<file path="config.mk">
export PLATFORM = ihp-sg13g2
export DESIGN_NAME = config_reg_sequencer
export DESIGN_NICKNAME = d
export VERILOG_FILES = /design/src/rtl/config_reg_pkg.sv /design/src/rtl/config_reg_sequencer.sv
export SDC_FILE = /design/constraint.sdc
export NUM_CORES = 1
export LEC_CHECK = 0
export BUFFER_PORTS_ARGS = -buffer_cell sg13g2_buf_2
export CAP_MARGIN = 20
export CORE_ASPECT_RATIO = 1.2
export CORE_UTILIZATION = 50
export CTS_CLUSTER_DIAMETER = 120
export DETAILED_ROUTE_END_ITERATION = 10
export GPL_TIMING_DRIVEN = 0
export PLACE_DENSITY = 0.86
export RECOVER_POWER = 50
export SLEW_MARGIN = 20
export SYNTH_ARGS = -nofsm -noshare
export SYNTH_HDL_FRONTEND = slang
export SYNTH_SLANG_ARGS = --single-unit
</file>
<file path="constraint.sdc">
create_clock -name clk -period 3.45 [get_ports clk]
set_input_delay 0.69 -clock clk [delete_from_list [all_inputs] [get_ports clk]]
set_output_delay 0.69 -clock clk [all_outputs]
set_load 0.005 [all_outputs]
</file>
<file path="src/rtl/config_reg_pkg.sv">
// Shared definitions for the config_reg register block and its sequencer.
//   reg_addr_e       - symbolic names for the eight register addresses
//   register_word_t  - one 16-bit register word
//   NUM_REGS         - number of registers in the block
//   *_RST            - reset value of each register
//   seq_state_e      - states of config_reg_sequencer
package config_reg_pkg;

    localparam int NUM_REGS = 8;

    typedef logic [15:0] register_word_t;

    typedef enum logic [2:0] {
        adc0_reg       = 3'd0,
        adc1_reg       = 3'd1,
        adc2_reg       = 3'd2,
        adc3_reg       = 3'd3,
        gain_reg       = 3'd4,
        offset_reg     = 3'd5,
        filter_reg     = 3'd6,
        digital_config = 3'd7
    } reg_addr_e;

    localparam register_word_t ADC0_RST           = 16'hFFFF;
    localparam register_word_t ADC1_RST           = 16'h0000;
    localparam register_word_t ADC2_RST           = 16'h0000;
    localparam register_word_t ADC3_RST           = 16'h0000;
    localparam register_word_t GAIN_RST           = 16'hABCD;
    localparam register_word_t OFFSET_RST         = 16'h0000;
    localparam register_word_t FILTER_RST         = 16'h0000;
    localparam register_word_t DIGITAL_CONFIG_RST = 16'h0001;

    typedef enum logic [2:0] {
        SEQ_IDLE    = 3'd0,
        SEQ_WRITE   = 3'd1,
        SEQ_RD_ADDR = 3'd2,
        SEQ_RD_CAP  = 3'd3,
        SEQ_DONE    = 3'd4
    } seq_state_e;

endpackage

</file>
<file path="src/rtl/config_reg_sequencer.sv">
// config_reg_sequencer: programs every config_reg register from an image,
// reads each one back and reports which registers disagree with the image.
//
// Ports
//   clk           in   single rising-edge clock
//   reset         in   synchronous, active-high
//   start         in   request a pass (only looked at while idle)
//   verify_only   in   sampled with start; 1 = read-back only, no writes
//   image         in   NUM_REGS words; word k at [k*DATA_W +: DATA_W]
//   busy          out  pass in progress (cycle after acceptance .. DONE)
//   done          out  one-cycle end-of-pass pulse
//   err_mask      out  bit k set when address k read back wrong
//   err_count     out  number of set bits in err_mask
//   reg_write     out  config_reg write strobe
//   reg_address   out  config_reg address
//   reg_data_in   out  config_reg write data
//   reg_data_out  in   config_reg read data
module config_reg_sequencer
    import config_reg_pkg::*;
#(
    parameter int NUM_REGS = config_reg_pkg::NUM_REGS,
    parameter int ADDR_W   = 3,
    parameter int DATA_W   = 16,
    localparam int CNT_W   = $clog2(NUM_REGS + 1)
) (
    input  logic                         clk,
    input  logic                         reset,
    input  logic                         start,
    input  logic                         verify_only,
    input  logic [NUM_REGS*DATA_W-1:0]   image,
    output logic                         busy,
    output logic                         done,
    output logic [NUM_REGS-1:0]          err_mask,
    output logic [CNT_W-1:0]             err_count,
    output logic                         reg_write,
    output logic [ADDR_W-1:0]            reg_address,
    output logic [DATA_W-1:0]            reg_data_in,
    input  logic [DATA_W-1:0]            reg_data_out
);

    localparam logic [ADDR_W-1:0] LAST_ADDR = ADDR_W'(NUM_REGS - 1);

    seq_state_e                   state_reg, state_next;
    logic [NUM_REGS*DATA_W-1:0]   image_reg;
    logic [ADDR_W-1:0]            addr_reg;
    logic [NUM_REGS-1:0]          err_mask_reg;
    logic [CNT_W-1:0]             err_count_reg;

    logic [DATA_W-1:0]            image_word [NUM_REGS];
    logic                         last_addr;
    logic                         rd_mismatch;

    // Split the latched image into per-address words.
    generate
        for (genvar gi = 0; gi < NUM_REGS; gi++) begin : g_image_word
            assign image_word[gi] = image_reg[gi*DATA_W +: DATA_W];
        end
    endgenerate

    assign last_addr   = (addr_reg == LAST_ADDR);
    // Case inequality so an undriven or X read-back is flagged rather than
    // silently treated as a match.
    assign rd_mismatch = (reg_data_out !== image_word[addr_reg]);

    // State register
    always_ff @(posedge clk) begin
        if (reset) begin
            state_reg <= SEQ_IDLE;
        end else begin
            state_reg <= state_next;
        end
    end

    // Next-state logic
    always_comb begin
        state_next = state_reg;
        unique case (state_reg)
            SEQ_IDLE: begin
                if (start) begin
                    state_next = verify_only ? SEQ_RD_ADDR : SEQ_WRITE;
                end
            end
            SEQ_WRITE: begin
                if (last_addr) begin
                    state_next = SEQ_RD_ADDR;
                end
            end
            SEQ_RD_ADDR: state_next = SEQ_RD_CAP;
            SEQ_RD_CAP: begin
                state_next = last_addr ? SEQ_DONE : SEQ_RD_ADDR;
            end
            SEQ_DONE: state_next = SEQ_IDLE;
            default:  state_next = SEQ_IDLE;
        endcase
    end

    // Datapath: image latch, address counter, comparison results.
    // The counter saturates at LAST_ADDR in the read phase so it never
    // wraps back onto address 0.
    always_ff @(posedge clk) begin
        if (reset) begin
            image_reg     <= '0;
            addr_reg      <= '0;
            err_mask_reg  <= '0;
            err_count_reg <= '0;
        end else begin
            unique case (state_reg)
                SEQ_IDLE: begin
                    if (start) begin
                        image_reg     <= image;
                        addr_reg      <= '0;
                        err_mask_reg  <= '0;
                        err_count_reg <= '0;
                    end
                end
                SEQ_WRITE: begin
                    addr_reg <= last_addr ? '0 : addr_reg + 1'b1;
                end
                SEQ_RD_CAP: begin
                    if (rd_mismatch) begin
                        err_mask_reg[addr_reg] <= 1'b1;
                        err_count_reg          <= err_count_reg + 1'b1;
                    end
                    if (!last_addr) begin
                        addr_reg <= addr_reg + 1'b1;
                    end
                end
                default: ;
            endcase
        end
    end

    // Outputs decoded from the registered state; reset forces IDLE, so all
    // bus outputs fall to zero on the edge that samples reset.
    always_comb begin
        busy        = (state_reg != SEQ_IDLE);
        done        = (state_reg == SEQ_DONE);
        reg_write   = 1'b0;
        reg_address = '0;
        reg_data_in = '0;
        unique case (state_reg)
            SEQ_WRITE: begin
                reg_write   = 1'b1;
                reg_address = addr_reg;
                reg_data_in = image_word[addr_reg];
            end
            SEQ_RD_ADDR, SEQ_RD_CAP: begin
                reg_address = addr_reg;
            end
            default: ;
        endcase
    end

    assign err_mask  = err_mask_reg;
    assign err_count = err_count_reg;

endmodule
</file>
==> results of run 1 <==
## worst reg2reg max path, stage by stage (launching register included)
cell and delay, ps:
dfrbpq_1 210, buf_16 110, buf_16 70, buf_1 260, buf_1 180, buf_1 180, dlygate4sd2_1 260, buf_1 210
mux4_1 190, a21oi_1 160, xnor2_1 140, a21oi_1 150, nand4_1 260, o21ai_1 160, buf_4 130, buf_1 180
o21ai_1 110
## kinds of logic after synthesis
group / synth area share
xor gates and xnor gates: 0.0123
AOI/OAI and AO/OA: 0.132
muxes: 0.0722
DFF: 0.505
other: 0.000512
buffers and inverters: 0.0598
and+or+nand+nor: 0.218
## placed cells by master, fill, tap and decap left out, types with 3 or more instances in the layout
cell      count
a21oi_1     142
a221oi_1     10
a22oi_1      16
and2_1       21
and3_1        3
buf_1       130
buf_16       20
buf_2       170
buf_4         3
buf_8        38
dfrbpq_1    146
inv_1        21
inv_2         3
mux2_1       27
mux4_1       14
nand2_1     285
nand2b_1      5
nand3_1       7
nand3b_1      3
nand4_1       7
nor2_1       27
nor2b_1      12
nor3_1        9
nor4_1        3
o21ai_1      25
or3_1         5
tiehi       146
xnor2_1       9
xor2_1        3
## per-layer routing
| layer | wire length (µm) | up-vias | global-route usage |
|---|---|---|---|
| Metal2 | 19600 | 3691 | 0.345 |
| Metal3 | 17000 | 585 | 0.190 |
| Metal4 | 5400 | 8 | 0.0331 |
| Metal1 | - | 3831 | - |
| Metal5 | 36 | - | 0 |
## stage by stage
step / area [µm²] / instances
final: 18900 / 1321
after detailed placement: 17300 / 1257
after floorplan: 15200 / 1014
after global routing: 18900 / 1321
after CTS: 18900 / 1320
after global placement: 16900 / 1195
## power breakdown
group	total (W)	internal [W]	switching, W
sequential	0.00251	0.00246	0.0000554
combinational	0.000577	0.000232	0.000345
clock	0.00203	0.00139	0.000642
## path summary, 6_finish.rpt
| kind | cells after the start | endpoint |
|---|---|---|
| max | 16 | err_mask[6] |
| min | 2 | err_mask[1] |
| max reg2reg | 16 | err_mask[6] |
| min reg2reg | 2 | err_mask[1] |
## cells in the mapped netlist
| master | number |
|---|---|
| dfrbpq_1 | 146 |
| nor4_1 | 3 |
| or3_1 | 5 |
| and3_1 | 3 |
| inv_2 | 3 |
| nand3_1 | 7 |
| nor2_2 | 1 |
| tiehi | 1 |
| xor2_1 | 3 |
| nor2b_1 | 12 |
| buf_4 | 4 |
| nand2_1 | 285 |
| nand4_1 | 7 |
| a22oi_1 | 16 |
| buf_16 | 4 |
| buf_2 | 4 |
| mux4_1 | 14 |
| buf_8 | 6 |
| xnor2_1 | 9 |
| a221oi_1 | 10 |
| a21o_1 | 1 |
| nor2b_2 | 1 |
| and2_1 | 21 |
| buf_1 | 51 |
| nor2_1 | 27 |
| nand3b_1 | 3 |
| inv_1 | 7 |
| nand2b_1 | 5 |
| nor3_1 | 9 |
| and4_1 | 1 |
| a21oi_2 | 2 |
| or2_1 | 2 |
| a21oi_1 | 142 |
| mux2_1 | 27 |
| or4_1 | 2 |
| o21ai_1 | 25 |
## cell type report
| class | instances | share of cell area |
|---|---|---|
| tie cells | 146 | 0.0562 |
| flip-flops and latches | 146 | 0.379 |
| repair buffers | 244 | 0.110 |
| multi-input cells | 643 | 0.327 |
| clock inverters | 14 | 0.00404 |
| inverters | 10 | 0.00318 |
| plain buffers | 69 | 0.0409 |
| clock buffers | 49 | 0.0798 |
==> impl_metrics.py, run 1 <==
metrics = {
    "run_status": {
        "outcome": "finished, violations left",
        "violations": "max-fanout violations",
    },
    "logic_synthesis": {
        "syn_avg_cell_area_um2": 16.3,
        "synth_top_cell_by_area": "dfrbpq_1",
        "yosysWarnings": 1,
        "synth.cell_area_um2": 14200,
        "synth_top_area_share": 0.505,
        "ys_seq_elements": 146,
        "syn_inst": 869,
        "synth-seq-area-share": 0.505,
        "synth.distinct_cells": 36,
        "synthTopCellsByArea": "dfrbpq_1 (50%), nand2_1 (15%), a21oi_1 (9.1%)",
    },
    "die": {
        "fp.dieH_um": 219,
        "pin_count": 182,
        "die_w_um": 189,
        "row_count": 48,
        "start_util": 0.510,
        "core-area_um2": 27800,
        "dieArea_um2": 41400,
        "nWellTaps": 0,
    },
    "detailed_routing": {
        "wl_mm": 42.1,
        "via_count": 8115,
        "ant_nets": 0,
        "viasPerCell": 6.14,
        "drt_pass1_iterations": 5,
        "wl_per_cell_um": 31.8,
        "first_iter_violations": 677,
        "drc": 0,
    },
    "hold_path": {
        "hold_start": "err_mask[1]",
        "holdCritPathClass": "reg -> reg",
    },
    "worst_setup_path": {
        "worstPathCellList": "buf_16 -> buf_16 -> buf_1 -> buf_1 -> buf_1 -> dlygate4sd2_1 -> buf_1 -> mux4_1 -> a21oi_1 -> xnor2_1 -> a21oi_1 -> nand4_1 -> o21ai_1 -> buf_4 -> buf_1 -> o21ai_1",
        "path_class": "reg -> reg",
        "crit_start": "addr_reg[1]",
        "crit_path_max_incr_delay_ps": 260,
        "arrival_ps": 3320,
        "rrSetupSlack_ps": 370,
        "startpoint_type": "flop",
        "rr_startpoint": "addr_reg[1]",
        "crit_slowest_cell": "buf_1",
        "end_kind": "flop",
        "cp_common_cell": "buf_1",
        "worst-path-buf-inv": 9,
        "cp.required_ps": 3690,
        "crit_family": "buffers and inverters",
        "cp_max_fo": 8,
    },
    "sta": {
        "setup_viol": 0,
        "tightestPinTransition_ps": 362,
        "maxSlewViolCount": 0,
        "fin_worst_hold_slack_ps": 281,
        "finalHoldViolations": 0,
        "period_minus_slack_ps": 3080,
        "slew_headroom": 0.856,
        "timing.fmax_mhz": 325,
        "period_share": 0.892,
        "rsz0062_at_grt": "no",
        "drv_fanout": 1,
        "fin_ws_ps": 374,
        "tns_ps": 0,
        "skew_ps": 10.9,
    },
    "clock_network": {
        "cts.clk_slew.worst_paths_ps": 30,
        "clockRootBuffer": "buf_8",
        "postCtsHoldBufs": 0,
        "htree_levels": 5,
        "clock_latency_ps": 380,
        "postCtsSetupBuffers": 0,
        "cts_buffers": 49,
        "ctsResizeCount": 0,
        "cts.sinks": 146,
        "cts_buffer_depth": 3,
        "cts_tree": "built",
    },
    "layout": {
        "largest_reg_flops": 128,
        "drive_gt1_frac": 0.180,
        "nets": 1457,
        "fillers": 1280,
        "seqCellArea_um2": 7150,
        "antennaDiodeCount": 0,
        "multi_input_area_um2": 6160,
        "utilization": 0.679,
        "area_growth_pct": 33.1,
    },
    "place": {
        "io_buffer_count": 181,
        "gp_congestion": 0.566,
        "dpl.hpwl_mm": 32.4,
        "pre_cts_ws_ps": 628,
    },
    "global_routing": {
        "grt_pass1_wl_mm": 61.5,
        "grt-ovfl-total": 0,
        "antenna_found_initial": 0,
        "grt_pass1_vias": 8134,
        "track_usage": 0.136,
        "grt_max_degree": 17,
    },
    "power": {
        "p_leak_nw": 696,
        "p_total_w": 0.00512,
        "vdd_drop_max_v": 0.00695,
        "p_per_area_nw_per_um2": 271,
    },
    "job": {
        "drv_cap": 0,
    },
}
(Power assumes the default switching activity.)
==> run 2, diff against run 1 <==
--- a/config.mk
+++ b/config.mk
@@ -5,11 +5,13 @@
 export SDC_FILE = /design/constraint.sdc
 export NUM_CORES = 1
 export LEC_CHECK = 0
+export ABC_AREA = 1
 export BUFFER_PORTS_ARGS = -buffer_cell sg13g2_buf_2
 export CAP_MARGIN = 20
 export CORE_ASPECT_RATIO = 1.2
 export CORE_UTILIZATION = 50
 export CTS_CLUSTER_DIAMETER = 120
+export CTS_CLUSTER_SIZE = 5
 export DETAILED_ROUTE_END_ITERATION = 10
 export GPL_TIMING_DRIVEN = 0
 export PLACE_DENSITY = 0.86
==> run 2 against run 1 <==
The flow still finishes with violations (max-fanout violations). Sequential cell count is the same. Die area grew 3.4%. Non-clock buffer count shrank 8. First-iteration DRC count grew 18%. Hold slack gained 13 ps. Global-route usage shrank 0.65 points. Core utilization shrank 1.0 points. Sequential share of layout area shrank 1.0 points. Clock power is essentially flat. Power grew 6.4%. Critical endpoint is now reg_data_in[8].
==> impl_metrics.py, run 2 <==
metrics = {
    "run_status": {
        "outcome": "finished, violations left",
        "violations": "max-fanout violations",
    },
    "power": {
        "swShare": 0.221,
        "p_seq_frac": 0.489,
        "p_leak_nw": 727,
        "vdd_drop_max_v": 0.0149,
        "internal-power_w": 0.00424,
        "power.share.combinational": 0.143,
        "p_per_area_nw_per_um2": 281,
        "clockPowerShare": 0.368,
        "p_switching_w": 0.00120,
    },
    "logic_synthesis": {
        "ys_seq_elements": 146,
        "synth_flop_cell": "dfrbpq_1",
        "synth.cell_area_um2": 14700,
        "synthTopCellsByArea": "dfrbpq_1 (49%), a21oi_1 (9.7%), nand2_1 (9.1%)",
        "synth-seq-area-share": 0.485,
        "yosysWarnings": 1,
        "synth_most_common_cell": "nand2_1",
        "synth_top_cell_by_area": "dfrbpq_1",
        "syn_avg_cell_area_um2": 14.0,
        "synth_top_area_share": 0.485,
        "synth_common_cells": "nand2_1 (185), a21oi_1 (158), inv_1 (156), dfrbpq_1 (146), o21ai_1 (145)",
        "syn_inst": 1052,
        "synth.distinct_cells": 29,
    },
    "worst_setup_path": {
        "end_kind": "output pin",
        "path_class": "reg -> out",
        "rrSetupSlack_ps": 880,
        "r2r_end": "err_mask[1]",
        "arrival_ps": 1980,
        "reg2reg_depth": 19,
        "startpoint_type": "flop",
        "cp_max_fo": 8,
        "rr_startpoint": "addr_reg[0]",
        "cp.required_ps": 2760,
    },
    "sta": {
        "period_minus_slack_ps": 2670,
        "rsz0062_at_grt": "no",
        "tns_ps": 0,
        "tightestPinTransition_ps": 369,
        "finalHoldViolations": 0,
        "maxSlewViolCount": 0,
        "skew_ps": 11.4,
        "drv_fanout": 1,
        "period_share": 0.772,
        "timing.fmax_mhz": 375,
        "setup_viol": 0,
        "slew_headroom": 0.853,
    },
    "die": {
        "dieArea_um2": 42800,
        "die_w_um": 192,
        "row_count": 49,
        "nWellTaps": 0,
        "core-area_um2": 29000,
        "pin_count": 182,
        "start_util": 0.509,
        "fp.dieH_um": 223,
    },
    "layout": {
        "mostFrequentLayoutCell": "nand2_1",
        "area_growth_pct": 31.5,
        "fin_area_um2": 19400,
        "final_cell_mix": "nand2_1 (185), inv_1 (171), buf_2 (166)",
        "fillers": 1453,
        "antennaDiodeCount": 0,
        "nets": 1636,
        "drive_gt1_frac": 0.201,
        "seqCellArea_um2": 7150,
        "multi_input_area_um2": 5910,
        "largest_reg_flops": 128,
    },
    "clock_network": {
        "htree_levels": 5,
        "cts_buffers": 49,
        "cts_tree": "built",
        "postCtsHoldBufs": 0,
        "cts.sinks": 146,
        "clockRootBuffer": "buf_8",
        "ctsResizeCount": 0,
        "postCtsSetupBuffers": 0,
        "cts.clk_slew.worst_paths_ps": 30,
        "clock_latency_ps": 380,
        "cts_buffer_depth": 3,
    },
    "detailed_routing": {
        "metal2Wirelength_mm": 20.1,
        "drt_pass1_iterations": 5,
        "ant_nets": 0,
        "routed-wl-metal3_mm": 16.5,
        "wl_per_cell_um": 27.5,
        "viasPerCell": 5.78,
        "drc": 0,
        "wl_metal4_mm": 4.53,
        "first_iter_violations": 802,
        "via_count": 8673,
        "wl_mm": 41.2,
    },
    "global_routing": {
        "track_usage": 0.130,
        "antenna_found_initial": 0,
        "grt-ovfl-total": 0,
        "grt_pass1_vias": 8312,
        "grt_max_degree": 17,
        "grt_pass1_wl_mm": 60.7,
    },
    "hold_path": {
        "holdCritPathClass": "reg -> reg",
        "holdPathEnd": "image_reg[62]",
        "worstHoldPathCells": 2,
        "hold_start": "image_reg[62]",
    },
    "place": {
        "dpl.hpwl_mm": 33.5,
        "gp_congestion": 0.565,
        "io_buffer_count": 180,
        "place_area_um2": 17900,
    },
    "job": {
        "drv_cap": 0,
    },
}
-- run 2: changes by cell type after synthesis, moves of 16 or more --
cell | before | now
nand2_1 | 285 | 185
o21ai_1 | 25 | 145
mux2_1 | 27 | 0
nand2_2 | 0 | 28
nor2_2 | 1 | 25
nand3_1 | 7 | 42
nor2_1 | 27 | 50
and2_1 | 21 | 1
inv_1 | 7 | 156
a21oi_1 | 142 | 158
-- run 2: final cells by class --
| type | instances | area share |
|---|---|---|
| Sequential cell | 146 | 0.369 |
| Multi-Input combinational cell | 677 | 0.305 |
| Timing Repair Buffer | 240 | 0.105 |
| Clock buffer | 49 | 0.0776 |
| Tie cell | 146 | 0.0547 |
| Inverter | 163 | 0.0475 |
| Buffer | 65 | 0.0372 |
| Clock inverter | 14 | 0.00393 |
-- run 2: power groups by stage --
stage | clock [W] | sequential (W) | combinational, W
floorplan | 0 | 0.00264 | 0.000472
global route | 0.00209 | 0.00268 | 0.000859
detailed placement | 0 | 0.00268 | 0.000760
global placement | 0 | 0.00267 | 0.000688
CTS | 0.00200 | 0.00266 | 0.000772
finish | 0.00200 | 0.00266 | 0.000780
-- run 2: worst max-delay path by stage --
stage | startpoint | to | depth (start not counted)
6_report | addr_reg[2] | reg_data_in[8] | 10
5_1_grt | addr_reg[2] | reg_data_in[8] | 10
4_1_cts | addr_reg[2] | reg_data_in[2] | 11
3_5_place_dp | addr_reg[0] | err_mask[1] | 19
3_3_place_gp | addr_reg[2] | reg_data_in[10] | 9
2_1_floorplan | state_reg[2] | reg_data_in[10] | 7
-- run 2: layer usage --
metal   GRT usage  up-vias  part of all wire
Metal1          -     4216                 -
Metal2      0.339     3884              0.49
Metal3      0.186      559              0.40
Metal4     0.0122       14              0.11
Metal5          0        -            0.0022
-- run 2: cells by family (layout without fill, tap and decap cells) --
group,Yosys count,after routing,share of synthesized area
and+or+nand+nor,357,357,0.198
other,1,146,0.000492
DFF,146,146,0.485
xor gates and xnor gates,4,4,0.00394
buffers and inverters,228,531,0.113
AOI/OAI and AO/OA,316,316,0.199
-- run 2: stage by stage --
step	util	instances	setup slack [ps]	hold WS (ps)	power, W
after floorplan	-	1197	1930	269	0.00311
after global placement	0.601	1377	1480	282	0.00336
after detailed placement	0.616	1437	1010	283	0.00344
after CTS	0.671	1500	828	291	0.00543
after global routing	0.669	1500	684	304	0.00562
final	0.669	1500	785	294	0.00545
-- run 2: worst max-delay path: stages (launching register included) --
cell and delay, ps:
dfrbpq_1 230, buf_16 100, buf_1 170, nor2_2 200, buf_8 120, buf_1 190, nand3_1 220, nand2_1 90
nor2_2 50, a21oi_1 110, buf_2 120
==> run 3, diff against run 2 <==
--- a/config.mk
+++ b/config.mk
@@ -5,7 +5,7 @@
 export SDC_FILE = /design/constraint.sdc
 export NUM_CORES = 1
 export LEC_CHECK = 0
-export ABC_AREA = 1
+export ABC_AREA = 0
 export BUFFER_PORTS_ARGS = -buffer_cell sg13g2_buf_2
 export CAP_MARGIN = 20
 export CORE_ASPECT_RATIO = 1.2
@@ -14,7 +14,7 @@
 export CTS_CLUSTER_SIZE = 5
 export DETAILED_ROUTE_END_ITERATION = 10
 export GPL_TIMING_DRIVEN = 0
-export PLACE_DENSITY = 0.86
+export PLACE_DENSITY = 0.89
 export RECOVER_POWER = 50
 export SLEW_MARGIN = 20
 export SYNTH_ARGS = -nofsm -noshare
==> constraint.sdc (replaced) <==
create_clock -name clk -period 2.4 [get_ports clk]
set_input_delay 0.48 -clock clk [delete_from_list [all_inputs] [get_ports clk]]
set_output_delay 0.48 -clock clk [all_outputs]
set_load 0.005 [all_outputs]
==> run 3 against run 2 <==
The flow still finishes with violations (max-fanout violations). Power rose by 35%. Final cell count fell by 12%. Combinational power rose by 8.7%. Hold slack got worse by 21 ps. First-iteration DRC count fell by 7.4%. Core utilization rose by 1.5 points. Clock skew fell by 0.81 ps. Design area fell by 2.0%. Clock power rose by 45%. Wire length rose by 4.8%. Non-clock buffer count rose by 13. Global-route usage rose by 0.88 points. Critical endpoint is now reg_data_in[12].
==> impl_metrics.py, run 3 (synthesis results as in run 1) <==
metrics = {
    "layout": {
        "seqCellArea_um2": 7150,
        "drive_gt1_frac": 0.194,
        "multi_input_area_um2": 6170,
        "antennaDiodeCount": 0,
        "area_growth_pct": 34.0,
        "fin_area_um2": 19000,
        "nets": 1462,
        "largest_reg_flops": 128,
        "fillers": 1227,
        "final_cell_mix": "nand2_1 (285), buf_2 (179), dfrbpq_1 (146), tiehi (146), a21oi_1 (141)",
        "utilization": 0.684,
        "mostFrequentLayoutCell": "nand2_1",
    },
    "detailed_routing": {
        "via_count": 8310,
        "wl_mm": 43.2,
        "drc": 0,
        "drt_pass1_iterations": 5,
        "wl_per_cell_um": 32.6,
        "first_iter_violations": 743,
        "viasPerCell": 6.27,
        "ant_nets": 0,
    },
    "hold_path": {
        "holdPathEnd": "image_reg[111]",
        "hold_start": "image[111]",
        "worstHoldPathCells": 3,
        "holdCritPathClass": "in -> reg",
    },
    "power": {
        "vdd_drop_max_v": 0.0151,
        "p_seq_frac": 0.490,
        "p_switching_w": 0.00150,
        "internal-power_w": 0.00587,
        "power.share.combinational": 0.115,
        "swShare": 0.204,
        "clockPowerShare": 0.395,
        "p_per_area_nw_per_um2": 388,
        "p_leak_nw": 699,
    },
    "clock_network": {
        "clockRootBuffer": "buf_8",
        "cts.clk_slew.worst_paths_ps": 30,
        "cts_buffer_depth": 3,
        "cts_buffers": 49,
        "cts_tree": "built",
        "clock_latency_ps": 380,
        "postCtsHoldBufs": 0,
        "cts.sinks": 146,
        "htree_levels": 5,
    },
    "die": {
        "nWellTaps": 0,
        "die_w_um": 189,
        "row_count": 48,
        "core-area_um2": 27800,
        "dieArea_um2": 41400,
        "pin_count": 182,
        "fp.dieH_um": 219,
        "start_util": 0.510,
    },
    "place": {
        "io_buffer_count": 181,
        "dpl.hpwl_mm": 32.3,
        "place_area_um2": 17300,
        "gp_congestion": 0.559,
    },
    "worst_setup_path": {
        "cp_max_fo": 8,
        "reg2reg_depth": 15,
        "rrSetupSlack_ps": 100,
        "crit_slowest_cell": "dfrbpq_1",
        "cp.required_ps": 1920,
        "startpoint_type": "flop",
        "crit_path_max_incr_delay_ps": 210,
        "end_kind": "output pin",
        "worstPathCellList": "buf_16 -> buf_8 -> buf_4 -> buf_4 -> buf_2 -> o21ai_1 -> a221oi_1 -> buf_2 -> buf_1 -> nor2_1 -> buf_2",
        "arrival_ps": 1870,
        "rr_startpoint": "addr_reg[1]",
        "cp_common_cell": "buf_2",
        "path_class": "reg -> out",
        "r2r_end": "err_mask[1]",
    },
    "run_status": {
        "violations": "max-fanout violations",
        "outcome": "finished, violations left",
    },
    "sta": {
        "fin_worst_hold_slack_ps": 273,
        "setup_viol": 0,
        "skew_ps": 10.6,
        "tns_ps": 0,
        "tightestPinTransition_ps": 311,
        "timing.fmax_mhz": 425,
        "drv_fanout": 1,
        "slew_headroom": 0.876,
        "finalHoldViolations": 0,
        "period_minus_slack_ps": 2350,
        "maxSlewViolCount": 0,
        "period_share": 0.980,
    },
    "global_routing": {
        "antenna_found_initial": 0,
        "grt_pass1_vias": 8103,
        "grt_pass1_wl_mm": 62.9,
        "grt_max_degree": 17,
        "grt-ovfl-total": 0,
        "track_usage": 0.139,
    },
    "job": {
        "drv_cap": 0,
    },
}
## run 3: area by class of cell
class | count | area share
plain buffers | 69 | 0.0414
clock buffers | 49 | 0.0792
clock inverters | 14 | 0.00401
inverters | 10 | 0.00306
multi-input cells | 643 | 0.325
flip-flops and latches | 146 | 0.377
tie cells | 146 | 0.0558
repair buffers | 249 | 0.115
## run 3: repair_timing
item,in CTS,in global routing
pin swaps,2,3
resized for setup,13,11
endpoints found under the hold margin,0,0
endpoints found under the setup margin,18,20
setup buffers,3,2
## run 3: stage by stage
step,setup WS (ps),power [W],std cells
final,47.0,0.00737,1326
after global routing,-22.3,0.00756,1326
after CTS,11.6,0.00732,1323
after detailed placement,-405,0.00442,1257
after global placement,379,0.00434,1195
after floorplan,686,0.00407,1014
## run 3: how the worst max path moves through the flow
stage	from	to	slack, ps
3_5_place_dp	addr_reg[1]	err_mask[5]	-400
6_report	addr_reg[0]	reg_data_in[12]	50
5_1_grt	addr_reg[0]	reg_data_in[12]	-20
2_1_floorplan	addr_reg[1]	err_mask[0]	690
3_3_place_gp	addr_reg[1]	err_mask[1]	380
4_1_cts	addr_reg[1]	reg_data_in[3]	10
## run 3: worst max-delay path: cells and delay by family, from the launching register on
family	cells	cell delay, ps
and+or+nand+nor	1	40
DFF	1	210
AOI/OAI and AO/OA	2	330
buffers and inverters	8	920
## run 3: layer usage
metal   track usage  routed length, µm  up-vias
Metal1            -                  -     3842
Metal2        0.348              20000     3798
Metal3        0.194              17300      634
Metal4       0.0348               5760       36
Metal5     0.000421                186        -
## run 3: power groups by stage
stage                     registers, W  clock network (W)  logic [W]
after detailed placement       0.00363                  0   0.000785
after CTS                      0.00361            0.00290   0.000814
after global routing           0.00362            0.00302   0.000912
after global placement         0.00362                  0   0.000712
final                          0.00361            0.00291   0.000848
after floorplan                0.00360                  0   0.000472
